**config.mk**
```make
export PLATFORM = ihp-sg13g2
export DESIGN_NAME = intr_ctrl
export DESIGN_NICKNAME = d
export VERILOG_FILES = /design/src/rtl/intr_ctrl.sv
export SDC_FILE = /design/constraint.sdc
export NUM_CORES = 1
export LEC_CHECK = 0
export BUFFER_PORTS_ARGS = -buffer_cell sg13g2_buf_2
export CAP_MARGIN = 15
export CELL_PAD_IN_SITES_DETAIL_PLACEMENT = 2
export CELL_PAD_IN_SITES_GLOBAL_PLACEMENT = 2
export CORE_MARGIN = 24
export CORE_UTILIZATION = 35
export CTS_BUF_LIST = sg13g2_buf_4 sg13g2_buf_8
export DETAILED_ROUTE_END_ITERATION = 7
export GPL_ROUTABILITY_DRIVEN = 0
export GPL_TIMING_DRIVEN = 0
export PLACE_DENSITY = 0.82
export RECOVER_POWER = 100
export SLEW_MARGIN = 20
export SYNTH_ARGS = -nofsm -noshare
export SYNTH_HDL_FRONTEND = slang
export SYNTH_SLANG_ARGS = --single-unit
```
**constraint.sdc**
```tcl
create_clock -name clk -period 1.2 [get_ports clk]
set_input_delay 0 -clock clk [delete_from_list [all_inputs] [get_ports clk]]
set_output_delay 0 -clock clk [all_outputs]
set_load 0.05 [all_outputs]
```
**src/rtl/intr_ctrl.sv**
```systemverilog
// Interrupt controller: two synchronised edge-triggered external lines plus a
// periodic timer, latched as pending bits, masked, prioritised, single in-service level.

module intr_sync (
  input  logic clk,
  input  logic reset,
  input  logic irq,
  output logic rise
);
  logic s1, s2, h;

  always_ff @(posedge clk) begin
    if (!reset) begin
      s1 <= 1'b0;
      s2 <= 1'b0;
      h  <= 1'b0;
    end else begin
      s1 <= irq;
      s2 <= s1;
      h  <= s2;
    end
  end

  assign rise = s2 & ~h;
endmodule

module intr_ctrl #(
  parameter int TIMER_W = 16
) (
  input  logic               clk,
  input  logic               reset,
  input  logic               ext_irq1,
  input  logic               ext_irq2,
  input  logic               timer_we,
  input  logic [TIMER_W-1:0] timer_period,
  input  logic               mask_we,
  input  logic [2:0]         mask_in,
  input  logic               ack,
  input  logic               reti,
  output logic               intr1,
  output logic               intr2,
  output logic [2:0]         pending,
  output logic               in_service
);
  localparam int NUM_EXT = 2;

  logic [NUM_EXT-1:0] ext_irq, ext_rise;
  assign ext_irq = {ext_irq2, ext_irq1};

  for (genvar g = 0; g < NUM_EXT; g++) begin : g_sync
    intr_sync u_sync (
      .clk   (clk),
      .reset (reset),
      .irq   (ext_irq[g]),
      .rise  (ext_rise[g])
    );
  end

  // Timer: a write restarts the count, so it suppresses a tick on that edge.
  logic [TIMER_W-1:0] period, cnt;
  logic               tick;

  assign tick = (period != '0) && (cnt == '0) && !timer_we;

  always_ff @(posedge clk) begin
    if (!reset) begin
      period <= '0;
      cnt    <= '0;
    end else if (timer_we) begin
      period <= timer_period;
      cnt    <= timer_period - TIMER_W'(1);
    end else if (period != '0) begin
      cnt    <= tick ? period - TIMER_W'(1) : cnt - TIMER_W'(1);
    end
  end

  // isrc: 0 = idle, 1 = ext1, 2 = ext2, 3 = timer; in_service is its non-idle flag.
  logic [2:0] pend, mask, evt, elig, elig_post, grant;
  logic [1:0] isrc, isrc_nxt;
  logic       is_post;

  assign evt        = {tick, ext_rise};
  assign in_service = |isrc;
  assign is_post    = in_service & ~reti;
  assign elig_post  = pend & mask & {3{~is_post}};

  always_comb begin
    grant    = 3'b000;
    isrc_nxt = is_post ? isrc : 2'd0;
    if (ack) begin
      if (elig_post[0]) begin
        grant    = 3'b001;
        isrc_nxt = 2'd1;
      end else if (elig_post[1]) begin
        grant    = 3'b010;
        isrc_nxt = 2'd2;
      end else if (elig_post[2]) begin
        grant    = 3'b100;
        isrc_nxt = 2'd3;
      end
    end
  end

  always_ff @(posedge clk) begin
    if (!reset) begin
      pend <= 3'b000;
      mask <= 3'b000;
      isrc <= 2'd0;
    end else begin
      pend <= (pend & ~grant) | evt;
      if (mask_we) mask <= mask_in;
      isrc <= isrc_nxt;
    end
  end

  assign elig    = pend & mask & {3{~in_service}};
  assign intr1   = elig[0];
  assign intr2   = ~elig[0] & (elig[1] | elig[2]);
  assign pending = pend;
endmodule

```
==> results.py <==
metrics = {
    "finish": {
        "antenna_cells": 0,
        "nNetsFinal": 519,
        "drive_gt1_frac": 0.2354,
        "area_growth_pct": 43.39,
    },
    "min_path": {
        "worstHoldEndpoint": "mask[1]$_SDFFE_PN0P_",
        "min_path_type": "primary input to flip-flop",
        "min_from": "mask_we",
        "min_delay_path_depth": 3,
    },
    "clocking": {
        "cts_tree": "built",
        "htreeDepth": 3,
        "clk_pin_slew_worst_paths_ns": 0.07,
        "clk_latency_ns": 0.26,
        "cts_sinks": 46,
        "root_buffer": "buf_4",
        "cts_buffer_depth": 2,
        "cts_buffers": 9,
    },
    "power": {
        "ir_worst_vdd_mv": 7.823,
        "p_leak_nw": 431.7,
        "powerDensity_nw_per_um2": 540.0,
        "finalPower_mw": 3.665,
    },
    "sta": {
        "hold_ws_ns": 0.02525,
        "clock_skew_ns": 0.01774,
        "drv_fanout": 0,
        "hold_viol": 0,
        "finalCriticalPeriod_ns": 1.693,
        "slew_violations": 0,
        "period_share": 1.411,
        "worst_pin_slew_ns": 0.3320,
        "finalSetupViolations": 17,
        "fin_ws_ns": -0.4929,
        "slew_headroom": 0.8676,
        "rsz0062_at_grt": "yes",
        "max_freq_ghz": 0.5907,
    },
    "synth": {
        "ys_ff_latch": 46,
        "synth.avg_cell_area_sq_um": 15.22,
        "synth_area_leaders": "dfrbpq_1, a21oi_1, nand2_1",
        "yosys_warnings": 1,
        "synthTopCellsByCount": "a21oi_1, dfrbpq_1, nand2_1",
        "synth_flop_cell": "dfrbpq_1",
        "synth_top_area_frac": 0.4761,
        "synth-seq-area-share": 0.4761,
        "syn_inst": 311,
        "yosys.cell_types.count": 31,
        "syn_area_sq_um": 4734,
        "yosys.area.top_type": "dfrbpq_1",
    },
    "placement": {
        "hpwl_microns": 10410,
        "port_buffers": 32,
    },
    "floorplanning": {
        "die_h_microns": 164.3,
        "die_w_microns": 164.3,
        "io-pin-count": 33,
        "start_util": 0.3594,
        "num_rows": 30,
        "dieArea_sq_um": 26990,
        "n_tap_cell": 0,
        "core_sq_um": 13170,
    },
    "setup_path": {
        "crit_type": "flip-flop to flip-flop",
        "r2r_start": "cnt[4]$_SDFFE_PN0P_",
        "rr_worst_depth": 11,
        "r2r_end": "cnt[4]$_SDFFE_PN0P_",
        "cp.arrival_ns": 1.83,
        "ff2ff_setup_slack_ns": -0.49,
        "start_kind": "flip-flop",
        "crit_required_ns": 1.34,
        "endpoint_kind": "flip-flop",
        "path_max_fanout": 2,
    },
    "global_route": {
        "grt_max_degree": 9,
        "grt-ovfl-total": 0,
        "track_usage": 0.08601,
        "antenna_found_initial": 0,
        "grt_pass1_vias": 3361,
        "grt_pass1_wl_microns": 25240,
    },
    "detailed_routing": {
        "num_vias": 3266,
        "wirelength_metal2_microns": 9928,
        "wl_metal4_microns": 1524,
        "wire_per_inst_microns": 38.20,
        "ant_nets": 0,
        "wl_metal3_microns": 7524,
        "wl_microns": 18990,
        "first_pass_iters": 4,
        "drcViolationCount": 0,
        "drt_iter0_drc": 337,
        "viasPerCell": 6.571,
    },
    "status": {
        "violations": "negative setup slack",
        "status": "finished with violations",
    },
    "job": {
        "drv_cap": 0,
    },
}
cells in the final DEF, fill, tap and decap left out, drive strengths merged:
| cell type | n |
|---|---|
| or4 | 4 |
| nor4 | 9 |
| a22oi | 5 |
| xnor2 | 4 |
| nand4 | 6 |
| buf | 126 |
| and2 | 18 |
| nor2b | 5 |
| nor3 | 12 |
| inv | 14 |
| nand2 | 35 |
| dfrbpq | 46 |
| tiehi | 46 |
| nand2b | 9 |
| or2 | 4 |
| o21ai | 27 |
| a21oi | 46 |
| dlygate4sd3 | 25 |
| a21o | 2 |
| nor2 | 27 |
| and3 | 3 |
| nand3 | 12 |
| or3 | 3 |
| xor2 | 2 |
| a221oi | 7 |
layer usage:
metal | part of all wire | vias up | track usage
Metal5 | 0.00042 | - | 0
Metal4 | 0.080 | 4 | 0.006603
Metal3 | 0.40 | 190 | 0.1249
Metal2 | 0.52 | 1616 | 0.2247
Metal1 | - | 1456 | -
worst max path at each step:
stage	from	end	slack (ns)	cells after the start
after floorplan	cnt[8]$_SDFFE_PN0P_	cnt[15]$_SDFFE_PN0P_	-0.1	8
after global placement	period[0]$_SDFFE_PN0P_	cnt[8]$_SDFFE_PN0P_	-0.63	6
after detailed placement	timer_we	cnt[8]$_SDFFE_PN0P_	-0.88	14
after CTS	cnt[9]$_SDFFE_PN0P_	cnt[15]$_SDFFE_PN0P_	-0.33	11
after global routing	cnt[4]$_SDFFE_PN0P_	cnt[8]$_SDFFE_PN0P_	-0.58	11
final	cnt[4]$_SDFFE_PN0P_	cnt[4]$_SDFFE_PN0P_	-0.49	11
state kept, by name, summed over array words and instances (netlist names):
name	cells
pending	3
isrc	2
g_sync.u_sync.s1	2
mask	3
g_sync.u_sync.h	2
g_sync.u_sync.s2	2
period	16
cnt	16
report_power, final:
part / internal (mW) / total (mW) / switching, mW
clock network: 0.295 / 0.714 / 0.418
logic: 0.296 / 0.692 / 0.397
registers: 2.19 / 2.26 / 0.0664
per-stage QoR:
| stage | area (sq um) | worst slack, ns | util | setup TNS [ns] | instances |
|---|---|---|---|---|---|
| after floorplan | 5140 | -0.09657 | - | -0.5056 | 356 |
| after global placement | 5431 | -0.6314 | 0.4123 | -8.164 | 388 |
| after detailed placement | 5547 | -0.8845 | 0.4211 | -15.11 | 404 |
| after CTS | 6584 | -0.3255 | 0.4999 | -3.968 | 486 |
| after global routing | 6788 | -0.5836 | 0.5153 | -8.468 | 497 |
| final | 6788 | -0.4929 | 0.5153 | -6.890 | 497 |
critical path, stage by stage (launching register included):
cell	delay, ns
dfrbpq_2	0.21
nor4_2	0.21
buf_1	0.13
nand3_1	0.13
buf_1	0.12
o21ai_1	0.15
buf_2	0.14
buf_2	0.09
buf_8	0.07
buf_8	0.06
xnor2_1	0.16
a21oi_2	0.10
logic make-up after synthesis:
group                     count (synthesis)  synth area share
and+or+nand+nor                         147            0.2817
AOI/OAI and AO/OA                        87            0.1782
DFF                                      46            0.4761
buffers and inverters                    24           0.04408
xor gates and xnor gates                  6           0.01840
other                                     1          0.001533
layout make-up:
type / count / area (sq um)
Clock buffer: 9 / 130.6
Inverter: 7 / 38.10
Clock inverter: 7 / 38.10
Sequential cell: 46 / 2286
Fill cell: 862 / 6385
Timing Repair Buffer: 126 / 1354
Multi-Input combinational cell: 240 / 2399
Buffer: 16 / 208.7
Tie cell: 46 / 333.8
repair_timing:
action,in CTS,in global routing
gates resized for setup,31,32
pin swaps,29,25
hold endpoints to repair,20,0
hold buffers,25,0
setup buffers,42,14
setup endpoints to repair,25,25
(Power assumes the default switching activity.)
